==> src/rtl/vga_scan_ctrl.sv <==
`timescale 1ns/1ps
// Raster timing and screen-buffer read-address generator (640x480@60 Hz, 25 MHz pixel clock).
// valid and the syncs are delayed so they line up with the screen RAM output and colorizer register.
module vga_scan_ctrl #(
    parameter int unsigned H_ACTIVE    = 640,
    parameter int unsigned H_FP        = 16,
    parameter int unsigned H_SYNC      = 96,
    parameter int unsigned H_BP        = 48,
    parameter int unsigned V_ACTIVE    = 480,
    parameter int unsigned V_FP        = 10,
    parameter int unsigned V_SYNC      = 2,
    parameter int unsigned V_BP        = 33,
    parameter int unsigned SCALE_SHIFT = 2,
    parameter int unsigned RAM_LATENCY = 1,
    parameter int unsigned ADDR_W      = 15
) (
    input  logic              clk_25m,
    input  logic              rst_n,
    output logic [ADDR_W-1:0] rd_addr,
    output logic              valid,
    output logic              hsync,
    output logic              vsync,
    output logic              frame_tick,
    output logic [9:0]        pix_x,
    output logic [9:0]        pix_y
);

    localparam int unsigned CNT_W   = 10;
    localparam int unsigned H_TOTAL = H_ACTIVE + H_FP + H_SYNC + H_BP;
    localparam int unsigned V_TOTAL = V_ACTIVE + V_FP + V_SYNC + V_BP;
    localparam int unsigned BUF_W   = H_ACTIVE >> SCALE_SHIFT;
    localparam int unsigned VLD_D   = 1 + RAM_LATENCY;
    localparam int unsigned SYN_D   = 2 + RAM_LATENCY;

    localparam logic [CNT_W-1:0] H_LAST  = CNT_W'(H_TOTAL - 1);
    localparam logic [CNT_W-1:0] V_LAST  = CNT_W'(V_TOTAL - 1);
    localparam logic [CNT_W-1:0] H_ACT_C = CNT_W'(H_ACTIVE);
    localparam logic [CNT_W-1:0] V_ACT_C = CNT_W'(V_ACTIVE);
    localparam logic [CNT_W-1:0] HS_BEG  = CNT_W'(H_ACTIVE + H_FP);
    localparam logic [CNT_W-1:0] HS_END  = CNT_W'(H_ACTIVE + H_FP + H_SYNC);
    localparam logic [CNT_W-1:0] VS_BEG  = CNT_W'(V_ACTIVE + V_FP);
    localparam logic [CNT_W-1:0] VS_END  = CNT_W'(V_ACTIVE + V_FP + V_SYNC);

    logic [CNT_W-1:0]  h_cnt;
    logic [CNT_W-1:0]  v_cnt;
    logic [CNT_W-1:0]  h_nxt;
    logic [CNT_W-1:0]  v_nxt;
    logic [ADDR_W-1:0] addr_nxt;
    logic              act_c;
    logic              hs_raw_c;
    logic              vs_raw_c;
    logic              tick_c;
    logic [VLD_D-1:0]  vld_pipe;
    logic [SYN_D-1:0]  hs_pipe;
    logic [SYN_D-1:0]  vs_pipe;

    // Next raster position, stage-0 timing flags and next read address.
    always_comb begin
        h_nxt    = h_cnt + CNT_W'(1);
        v_nxt    = v_cnt;
        act_c    = (h_cnt < H_ACT_C) && (v_cnt < V_ACT_C);
        hs_raw_c = !((h_cnt >= HS_BEG) && (h_cnt < HS_END));
        vs_raw_c = !((v_cnt >= VS_BEG) && (v_cnt < VS_END));
        tick_c   = (h_cnt == '0) && (v_cnt == V_ACT_C);
        addr_nxt = rd_addr;
        if (h_cnt == H_LAST) begin
            h_nxt = '0;
            v_nxt = (v_cnt == V_LAST) ? '0 : v_cnt + CNT_W'(1);
        end
        // Address holds through blanking; the RAM output is ignored there anyway.
        if (act_c) begin
            addr_nxt = ADDR_W'(v_cnt >> SCALE_SHIFT) * ADDR_W'(BUF_W)
                     + ADDR_W'(h_cnt >> SCALE_SHIFT);
        end
    end

    always_ff @(posedge clk_25m) begin
        if (!rst_n) begin
            h_cnt      <= '0;
            v_cnt      <= '0;
            rd_addr    <= '0;
            frame_tick <= 1'b0;
            vld_pipe   <= '0;
            hs_pipe    <= '1;
            vs_pipe    <= '1;
        end else begin
            h_cnt      <= h_nxt;
            v_cnt      <= v_nxt;
            rd_addr    <= addr_nxt;
            frame_tick <= tick_c;
            vld_pipe   <= {vld_pipe[VLD_D-2:0], act_c};
            hs_pipe    <= {hs_pipe[SYN_D-2:0], hs_raw_c};
            vs_pipe    <= {vs_pipe[SYN_D-2:0], vs_raw_c};
        end
    end

    assign valid = vld_pipe[VLD_D-1];
    assign hsync = hs_pipe[SYN_D-1];
    assign vsync = vs_pipe[SYN_D-1];
    assign pix_x = h_cnt;
    assign pix_y = v_cnt;

endmodule

==> config.mk <==
export PLATFORM = asap7
export DESIGN_NAME = vga_scan_ctrl
export DESIGN_NICKNAME = d
export VERILOG_FILES = /design/src/rtl/vga_scan_ctrl.sv
export SDC_FILE = /design/constraint.sdc
export NUM_CORES = 1
export LEC_CHECK = 0
export BUFFER_PORTS_ARGS = -buffer_cell BUFx2_ASAP7_75t_R
export CAP_MARGIN = 20
export CORE_MARGIN = 1
export CORE_UTILIZATION = 30
export CORNER = TC
export CTS_CLUSTER_DIAMETER = 15
export DETAILED_ROUTE_END_ITERATION = 12
export PLACE_DENSITY_LB_ADDON = 0.2
export RECOVER_POWER = 50
export SLEW_MARGIN = 20
export SYNTH_ARGS = -nofsm -noshare
export SYNTH_HDL_FRONTEND = slang
export SYNTH_SLANG_ARGS = --single-unit
==> constraint.sdc <==
# times in ps, capacitances in fF
create_clock -name clk_25m -period 485 [get_ports clk_25m]
set_input_delay 48.5 -clock clk_25m [delete_from_list [all_inputs] [get_ports clk_25m]]
set_output_delay 48.5 -clock clk_25m [all_outputs]
set_load 1 [all_outputs]
Yosys cells after proc, flatten, opt, wreduce, memory -nomap -nowiden
Index checks and enable logic that the tools add are counted.

storage, ports and cells
  bits in registers = 44
  input port bits = 2
  output and inout port bits = 39
  logic and storage cells = 30

cells by class
  add/sub/neg operators = 3
  $mul = 1
  magnitude comparators = 6
  eq/ne operators = 3
  mux-type cells = 1
  bitwise operators = 1
  reduce and logical (&&, ||, !) cells = 8

operators with widths
  kind                   number
  $add 10x1->10 const B  2
  $eq 10x10->1 const B   2
  $lt 10x10->1 const B   2
  $lt 10x9->1 const B    2
  $add 15x8->15          1
  $eq 10x9->1 const B    1
  $ge 10x10->1 const B   1
  $ge 10x9->1 const B    1
  $logic_not 10->1       1
  $mul 8x3->10 const B   1
  $mux 10                1
  $logic_and 1x1->1      4
  $logic_not 1->1        2
  $reduce_or 2->1        1
  $not 1->1              1

Depth between registers and ports, before layout
Gate-level depths: netlist of run 1.

  depth in word-level cells = 3
  gate-level depth with buffers = 11
  gate-level depth less buffers = 10

Least setup slack after synthesis of run 1
OpenSTA, ideal clock, no wires.

  path kind = register to register
  start = reg v_cnt[3], in the netlist pix_y[3]
  end = reg rd_addr[14]
  setup time = 20.4 ps
  arrival = 395.0 ps
  required time = 464.6 ps
  setup slack = 69.6 ps
  cell stages (with the launch flop) = 11
  path buffers = 1
  clock period less this slack = 415.4 ps
  cells stage by stage = DFFHQNx1 > BUFx2 > XNOR2x2 > OR3x1 > FAx1 > INVx1 > OR3x1 > OR4x1 > OR4x1 > AO21x1 > NAND2x1

on the way
  cells in the longest elaborated chain, start to end = 2
  elaborated cells on any way between the ends = 4
  classes of those cells = add/sub: 1; mul: 1; order compare: 1; reduce/logical: 1

ends and longest elaborated chain
  what                                                       RTL line  source
  from (decl)                                                45        logic [CNT_W-1:0] v_cnt;
  from (signal assigned)                                     88        v_cnt <= v_nxt;
  $mul 8x3->10 / $lt 10x9->1 (equally long branches)         72, 61
  $add 15x8->15 / $logic_and 1x1->1 (equally long branches)  73, 61
  to (signal assigned)                                       89        rd_addr <= addr_nxt;
  to (decl)                                                  19        output logic [ADDR_W-1:0] rd_addr,

Parallel ways exist; a longest one is shown, timed or not.
A chain may end at the register's enable or synchronous reset.

Final worst setup path of run 1
  start = reg v_cnt[4], in the netlist pix_y[4]
  end = reg rd_addr[14]

Same word-level chain as after synthesis.

==> impl_metrics.toml, run 1 <==
[yosys]
seq_area_frac_synth_pct = 35.3
synth_fa_ha_area_share_pct = 2.05
synth_xor_area_share_pct = 9.32
synth_compound_area_share_pct = 14.3
syn_nets = 301
yosys.area_share.simple_pct = 29.0
yosysUniqueCellTypes = 34
ys_warn_count = 1
netlist_instances = 296
synth_comb_area_leader = "simple AND/OR/NAND/NOR gates"
syn-cell-area_um2 = 36.3
ys_ff_latch = 44
syn_area_per_cell_um2 = 0.123

[route]
wirelength_um = 664
dr_total_vias = 2425
ant_nets = 0
wl_m2_um = 290
routed_via_density = 5.90
route.m4.wl_um = 31
firstDrtPassIters = 3
first_iter_violations = 56
drc = 0
dr_wl_m3_um = 316
post_drt_wl_per_cell_um = 1.62

[timing]
fin_crit_ps = 399
slew_headroom_pct = 54.9
fin_crit_sh_pct = 82.3
tightest_slew_ps = 144
setup_tns_ps = 0
fmax_mhz = 2500
finClkSkew_ps = 3.82
setup_viol = 0
hold_violations = 0
rsz0062_at_grt = "no"
slew_viol_final = 0

[worst_setup_path]
crit_fanout = 13
crit_path_start = "pix_y[4]"
critPathRequiredTime_ps = 531
arrival_ps = 445
crit_type = "reg2reg"
cp_cell_sequence = "XNOR2x2 > FAx1 > INVx1 > OR3x1 > OR4x1 > OR4x1 > AO21x1 > NAND2x1"
rr_startpoint = "pix_y[4]"
start_kind = "flop"
critical_path.most_common_cell = "OR4x1"
end_kind = "flop"
max_stage_delay_ps = 102
slowest_stage = "DFFHQNx1"

[placed_design]
io_buffers = 40
dp.cells = 403
place.gp.congestion = 0.511
hpwl_um = 509

[run_status]
outcome = "complete, no violations"

[clocking]
ctsRootBufferMaster = "BUFx4"
holdBufCountCts = 0
h-tree-depth = 2
cts_setup_buffers = 0
cts_inserted_buffers = 5
clkSinkCount = 44
cts_resized = 0
path_clk_slew_ps = 27
clockBufferDepth = 2
cts_tree = "done"
clk_latency_ps = 58

[floorplan]
io_pins = 41
fp.dieW_um = 13
start_util_pct = 30.7
die_h_um = 13
dieArea_um2 = 169
core_area_um2 = 118
num_rows = 40

[global_route]
grt_max_degree = 36
grt_usage_pct = 4.96
top_usage_layer = "M2"
grtUsagem4_pct = 1.63
grt_overflow = 0
grt_pass1_wl_um = 1080
grt_use_m3_pct = 9.54
grt_pass1_vias = 2316
m2_usage_pct = 11.4

[min_path]
hold_start = "rst_n"
hold_class = "in2reg"

[pwr]
p_per_area_mw_per_mm2 = 4260
p_leak_nw = 41.8
fin_total_pwr_uw = 176
vdd_drop_max_v = 0.00146
swShare_pct = 23.2
p_clk_share_pct = 34.8
combPwrFrac_pct = 3.5
power.internal_uw = 135
p_seq_share_pct = 61.7
p_sw_uw = 40.8

[cells_and_area]
stdcell_count = 411
multi_input_comb_area_um2 = 19.8
nets = 335
mostFrequentLayoutCells = "INVx1 (48), DFFHQNx1 (44), BUFx2 (41)"
area_growth_pct = 13.7
final_common_cell = "INVx1"
drive_gt1_share_pct = 36.3
antenna_cells = 0
fillerInstances = 609
regArea_um2 = 12.8

[run]
cap_viol_max_count = 0
==> state kept, by name, summed over array words and instances (netlist names) <==
| register | count |
|---|---|
| pix_x | 10 |
| vld_pipe | 2 |
| frame_tick | 1 |
| vs_pipe | 3 |
| pix_y | 10 |
| rd_addr | 15 |
| hs_pipe | 3 |
==> power by group through the flow <==
stage | clock network (mW) | logic (mW) | registers, mW
5_1_grt | 0.0664 | 0.00658 | 0.109
3_3_place_gp | 0 | 0.00631 | 0.113
2_1_floorplan | 0 | 0.00508 | 0.113
4_1_cts | 0.0631 | 0.00633 | 0.109
3_5_place_dp | 0 | 0.00631 | 0.113
6_report | 0.0612 | 0.00620 | 0.109
==> cell usage after synthesis, drive strengths merged <==
library cell	n	area [µm²]
AO211	1	0.233
AND3	20	1.75
OR4	8	0.831
NOR2	8	0.700
AOI221	1	0.204
AO32	3	0.350
OAI21	5	0.583
OA21	7	0.714
NAND2	27	2.36
XOR2	5	0.802
AO22	1	0.131
AND5	2	0.233
AND4	3	0.306
NOR3	1	0.160
OR2	13	1.14
XNOR2	16	2.58
FA	3	0.612
AO221	1	0.146
OA211	15	1.75
AND2	9	0.787
NAND3	2	0.321
AOI21	1	0.117
AO21	11	0.962
INV	49	2.16
OR5	3	0.350
BUF	18	1.49
OR3	18	1.57
DFFHQN	44	12.8
MAJ	1	0.131
==> per-layer routing <==
layer | share of wire, % | up-vias
M1 | - | 1034
M2 | 44 | 1272
M3 | 48 | 86
M4 | 4.7 | 33
M5 | 3.8 | 0
M6 | 0 | 0
M7 | 0 | -
==> kinds of logic (layout without fill, tap and decap cells) <==
group / count (synthesis) / count (layout)
compound gates: 46 / 46
xor+xnor: 21 / 21
fa+ha+maj: 4 / 4
buf+inv: 67 / 102
flops: 44 / 44
simple gates: 114 / 114
==> worst paths after layout <==
kind,end,slack [ps],cells after the start
setup / recovery,rd_addr[14],86,8
setup reg to reg,rd_addr[14],86,8
hold / removal,hs_pipe[1],42,2
hold reg to reg,hs_pipe[1],45,1
==> critical path, delay by kind of cell (launching register included) <==
kind / cells / cell delay, ps
compound gates: 1 / 25
xor+xnor: 1 / 55
fa+ha+maj: 1 / 48
buf+inv: 1 / 18
flops: 1 / 102
simple gates: 4 / 141
==> layout make-up <==
type,instances,area share (%)
clock inverters,2,0.424
clock buffers,6,1.52
well taps,80,5.65
repair buffers,45,8.09
flip-flops and latches,44,31.1
multi-input cells,185,48.0
inverters,49,5.23
==> metrics by stage <==
| step | area [µm²] | hold WS (ps) | util (%) | setup slack [ps] |
|---|---|---|---|---|
| finish | 41.3 | 42.0 | 34.9 | 85.7 |
| global placement | 40.5 | 45.8 | 34.2 | 86.8 |
| global route | 41.3 | 43.6 | 34.9 | 71.4 |
| detailed placement | 40.5 | 45.9 | 34.2 | 82.2 |
| floorplan | 36.3 | 45.7 | - | 69.6 |
| CTS | 41.3 | 42.5 | 34.9 | 83.7 |
(Power assumes the default switching activity.)
==> run 2, diff against run 1 <==
--- a/config.mk
+++ b/config.mk
@@ -5,6 +5,7 @@
 export SDC_FILE = /design/constraint.sdc
 export NUM_CORES = 1
 export LEC_CHECK = 0
+export ABC_AREA = 1
 export BUFFER_PORTS_ARGS = -buffer_cell BUFx2_ASAP7_75t_R
 export CAP_MARGIN = 20
 export CORE_MARGIN = 1
==> constraint.sdc (replaced) <==
# times in ps, capacitances in fF
create_clock -name clk_25m -period 405 [get_ports clk_25m]
set_input_delay 40.5 -clock clk_25m [delete_from_list [all_inputs] [get_ports clk_25m]]
set_output_delay 40.5 -clock clk_25m [all_outputs]
set_load 1 [all_outputs]
==> run 2 against run 1 <==
  * Clock skew decreased by 0.21 ps
  * Sequential share of layout area decreased by 1.9 points
  * Sequential power increased by 18%
  * Critical path depth increased by 3
  * Clock power increased by 59%
  * Maximum frequency increased by 4.2%
  * Flip-flop and latch count unchanged
  * Core utilization increased by 0.15 points
  * Combinational power increased by 47%
  * Worst setup slack got worse by 64 ps
  * Synthesized cell count increased by 5.4%
  * Non-clock buffer count increased by 2
  * Highest routed layer unchanged
==> impl_metrics.toml, run 2 <==
[run_status]
outcome = "complete, no violations"

[timing]
hold_violations = 0
fin_crit_sh_pct = 94.6
fin_crit_ps = 383
fmax_mhz = 2610
slew_viol_final = 0
setup_viol = 0
tightest_slew_ps = 142
holdWs_ps = 30.2
slew_headroom_pct = 55.6
finClkSkew_ps = 3.61
setup_tns_ps = 0
rsz0062_at_grt = "no"

[yosys]
yosysUniqueCellTypes = 33
synth-async-reset-ratio_pct = 0
synth_top_area_cell = "DFFHQNx1"
ys_ff_latch = 44
seq_area_frac_synth_pct = 33.0
ys.flop_type = "DFFHQNx1"
ys_top_cells_by_count = "INVx1 (47), DFFHQNx1 (44), NAND2x1 (32)"
syn_area_per_cell_um2 = 0.125
ys_warn_count = 1
synth_most_common_cell = "INVx1"
syn-cell-area_um2 = 38.9
netlist_instances = 312
syn_nets = 317
synth_top_cell_area_share_pct = 33.0
synthTopCellsByArea = "DFFHQNx1 (33%), XOR2x2 (9.1%), OA21x2 (8.1%)"

[route]
ant_nets = 0
wirelength_um = 672
firstDrtPassIters = 3
post_drt_wl_per_cell_um = 1.55
drc = 0
first_iter_violations = 34
dr_total_vias = 2394
routed_via_density = 5.53

[placed_design]
hpwl_um = 537
io_buffers = 40
place.gp.congestion = 0.510

[cells_and_area]
mostFrequentLayoutCells = "INVx1 (49), DFFHQNx1 (43), BUFx2 (41)"
largest_reg_flops = 15
regMostFlops = "rd_addr"
antenna_cells = 0
drive_gt1_share_pct = 40.5
nets = 355
area_growth_pct = 13.0
final_common_cell = "INVx1"
utilization_pct = 35.0

[worst_setup_path]
critPathRequiredTime_ps = 453
crit_type = "reg2reg"
reg2reg_to = "rd_addr[14]"
r2r_cells = 11
crit_fanout = 6
rr_startpoint = "pix_y[4]"
r2r_slack_ps = 22
start_kind = "flop"
end_kind = "flop"
arrival_ps = 431

[clocking]
h-tree-depth = 2
cts_setup_buffers = 0
cts_tree = "done"
clockBufferDepth = 2
clk_latency_ps = 58
path_clk_slew_ps = 27
ctsRootBufferMaster = "BUFx4"
cts_inserted_buffers = 5
clkSinkCount = 44

[floorplan]
core_area_um2 = 126
num_rows = 41
fp.dieW_um = 13.4
die_h_um = 13.4
io_pins = 41
dieArea_um2 = 179
start_util_pct = 31.0

[global_route]
grt_overflow = 0
grt_max_degree = 27
grt_pass1_wl_um = 1090
grt_usage_pct = 4.74
grt_pass1_vias = 2226

[min_path]
whs_path_depth = 2
min_to = "hs_pipe[2]"
hold_class = "in2reg"
hold_start = "rst_n"

[pwr]
p_per_area_mw_per_mm2 = 5360
vdd_drop_max_v = 0.00125
fin_total_pwr_uw = 236
p_leak_nw = 45.3

[run]
cap_viol_max_count = 0
-- run 2: cell types whose count changed in the layout (fill, tap and decap cells not counted), sizes merged, moves of 13 or more --
| cell | before | now |
|---|---|---|
| AOI21 | 1 | 15 |
| NOR2 | 8 | 24 |
| OA21 | 7 | 31 |
| OA211 | 15 | 0 |
| OR2 | 13 | 0 |
| XNOR2 | 16 | 1 |
| XOR2 | 5 | 23 |
-- run 2: routing by layer --
layer / track usage [%] / wire length, µm
M7: 0 / 0
M2: 11.7 / 319
M3: 8.40 / 292
M5: 1.75 / 22
M6: 0 / 0
M4: 1.45 / 37
-- run 2: where the power goes --
part	switching [mW]	internal [mW]	total (mW)
clock	0.0435	0.0538	0.0974
sequential	0.000648	0.129	0.129
combinational	0.00511	0.00395	0.00910
total	0.0493	0.186	0.236
-- run 2: worst max-delay path by stage --
stage / startpoint / cells after the start / end
final: pix_y[4] / 11 / rd_addr[14]
after global routing: pix_y[4] / 11 / rd_addr[14]
after CTS: pix_y[4] / 11 / rd_addr[14]
after detailed placement: pix_y[4] / 11 / rd_addr[14]
after global placement: pix_y[4] / 11 / rd_addr[14]
after floorplan: pix_y[3] / 11 / rd_addr[14]
-- run 2: worst max-delay path: stages (launching register included) --
cell and delay, ps:
DFFHQNx2 84, NOR2x2 29, INVx2 18, NAND2x1 20, FAx1 86, NAND2x2 37, NOR2x2 22, NAND2x2 17
NOR2x2 20, NAND2x2 16, AOI21x1 11, AOI21x1 13
-- run 2: repair_timing --
item / 4_1_cts / 5_1_grt
hold buffers: 0 / 0
setup endpoints to repair: 0 / 2
gates resized for setup: 0 / 1
-- run 2: cells by family after synthesis --
group / after synthesis / synth area share (%)
DFF: 44 / 33.0
xor gates and xnor gates: 24 / 9.97
and+or+nand+nor: 107 / 27.2
adders and majority gates: 4 / 1.91
buffers and inverters: 70 / 11.1
AOI/OAI and AO/OA: 63 / 16.9
-- run 2: layout make-up --
type	instances	area [µm²]
fillers	629	81.6
multi-input cells	198	21.6
flip-flops and latches	44	12.8
repair buffers	47	3.53
inverters	54	2.45
well taps	82	2.39
clock buffers	8	1.14
-- run 2: through the flow --
stage | instance area, µm² | setup slack, ps | cells
after floorplan | 38.9 | 44.6 | 312
after global placement | 43.0 | 11.0 | 425
after detailed placement | 43.0 | 6.25 | 425
after CTS | 44.1 | 9.16 | 433
after global routing | 44.0 | 5.25 | 433
final | 44.0 | 21.8 | 433
==> run 3, diff against run 2 <==
--- a/config.mk
+++ b/config.mk
@@ -6,13 +6,13 @@
 export NUM_CORES = 1
 export LEC_CHECK = 0
 export ABC_AREA = 1
-export BUFFER_PORTS_ARGS = -buffer_cell BUFx2_ASAP7_75t_R
 export CAP_MARGIN = 20
 export CORE_MARGIN = 1
 export CORE_UTILIZATION = 30
 export CORNER = TC
 export CTS_CLUSTER_DIAMETER = 15
 export DETAILED_ROUTE_END_ITERATION = 12
+export DONT_BUFFER_PORTS = 1
 export PLACE_DENSITY_LB_ADDON = 0.2
 export RECOVER_POWER = 50
 export SLEW_MARGIN = 20
==> run 3 against run 2 <==
  * Maximum frequency grew 0.95%
  * Cell area decreased by 6.3%
  * Critical path type unchanged
  * Clock-buffer cell count did not move
==> impl_metrics.toml, run 3 (synthesis gave the netlist of run 2 again) <==
[route]
firstDrtPassIters = 4
wirelength_um = 677
routed_via_density = 5.62
ant_nets = 0
first_iter_violations = 19
post_drt_wl_per_cell_um = 1.71
drc = 0
dr_total_vias = 2221

[cells_and_area]
drive_gt1_share_pct = 32.9
stdcell_count = 395
mostFrequentLayoutCells = "INVx1 (49), DFFHQNx1 (44), NAND2x1 (33)"
antenna_cells = 0
area_growth_pct = 5.84
nets = 317
regMostFlops = "rd_addr"
largest_reg_flops = 15
final_common_cell = "INVx1"

[placed_design]
place.gp.congestion = 0.520
hpwl_um = 531
io_buffers = 0
dp.cells = 386

[clocking]
cts_inserted_buffers = 5
clockBufferDepth = 2
clk_latency_ps = 58
clkSinkCount = 44
cts_resized = 0
path_clk_slew_ps = 27
holdBufCountCts = 1
h-tree-depth = 2
ctsRootBufferMaster = "BUFx4"
cts_setup_buffers = 0
cts_tree = "done"

[timing]
tightest_slew_ps = 133
hold_violations = 0
fin_crit_sh_pct = 93.7
fin_crit_ps = 380
finClkSkew_ps = 3.96
slew_headroom_pct = 58.4
setup_tns_ps = 0
setup_viol = 0
rsz0062_at_grt = "no"
fmax_mhz = 2630
slew_viol_final = 0

[floorplan]
core_area_um2 = 126
start_util_pct = 31.0
die_h_um = 13.4
io_pins = 41
dieArea_um2 = 179
fp.dieW_um = 13.4
num_rows = 41

[worst_setup_path]
cp_num_buf_inv = 0
end_kind = "flop"
arrival_ps = 425
cp_top_family = "simple AND/OR/NAND/NOR gates"
start_kind = "flop"
critPathRequiredTime_ps = 451
max_stage_delay_ps = 87
slowest_stage = "DFFHQNx1"
critical_path.most_common_cell = "NAND2x2"
cp_cell_sequence = "NOR2x2 > NAND2x2 > FAx1 > NAND2x2 > NOR2x2 > NAND2x2 > NOR2x2 > NAND2x2 > AOI21x1 > AOI21x1"
crit_fanout = 7
crit_type = "reg2reg"

[pwr]
p_per_area_mw_per_mm2 = 5700
vdd_drop_max_v = 0.00140
power.internal_uw = 186
p_sw_uw = 49.2
p_leak_nw = 40.4
p_seq_share_pct = 55.0
combPwrFrac_pct = 3.5
swShare_pct = 20.9
fin_total_pwr_uw = 235
p_clk_share_pct = 41.5

[min_path]
hold_class = "in2reg"

[global_route]
grt_usage_pct = 4.81
grt_max_degree = 25
grt_pass1_wl_um = 1090
grt_overflow = 0
grt_pass1_vias = 2070

[run]
cap_viol_max_count = 0

[run_status]
outcome = "complete, no violations"
run 3: changes by cell type in the layout (fill, tap and decap cells not counted), sizes merged:
cell,previous run,this run
BUF,55,17
run 3: cell type report:
class	count	area (µm²)
sequential	44	12.8
clock buffer	8	1.14
fill	624	84.3
multi-input combinational	198	21.6
inverter	54	2.45
tap	82	2.39
timing repair buffer	9	0.773
run 3: stage by stage:
stage / setup WS (ps) / hold slack [ps] / utilization (%) / cell area [µm²]
floorplan: 44.6 / 45.7 / - / 38.9
global placement: 29.2 / 38.4 / 32.0 / 40.2
detailed placement: 22.5 / 38.3 / 32.0 / 40.2
CTS: 23.5 / 3.44 / 33.0 / 41.4
global route: 7.05 / 1.51 / 32.8 / 41.2
finish: 25.4 / 3.31 / 32.8 / 41.2
run 3: power groups by stage:
stage	registers (mW)	clock network (mW)	logic, mW
final	0.129	0.0976	0.00811
after global routing	0.129	0.103	0.00868
after CTS	0.129	0.0997	0.00835
after detailed placement	0.135	0	0.00686
after global placement	0.135	0	0.00688
after floorplan	0.135	0	0.00781
run 3: layer usage:
layer  track usage, %  vias to the layer above  wire length, µm
M1                  -                      964                -
M2               11.7                     1160              312
M3               8.21                       72              284
M4               2.14                       25               51
M5               1.77                        0               28
M6                  0                        0                0
M7                  0                        -                0
run 3: worst paths after layout:
| kind | from | endpoint | slack [ps] | depth (start not counted) |
|---|---|---|---|---|
| worst max-delay path | pix_y[2] | rd_addr[14] | 25 | 10 |
| worst min-delay path | rst_n | frame_tick | 3 | 2 |
| worst max register to register | pix_y[2] | rd_addr[14] | 25 | 10 |
| worst min register to register | hs_pipe[0] | hs_pipe[1] | 44 | 1 |
run 3: worst register-to-register path, stage delays in order, from the launching register on:
cell and delay (ps):
DFFHQNx1 87, NOR2x2 34, NAND2x2 24, FAx1 86, NAND2x2 37, NOR2x2 22, NAND2x2 18, NOR2x2 20
NAND2x2 16, AOI21x1 11, AOI21x1 13
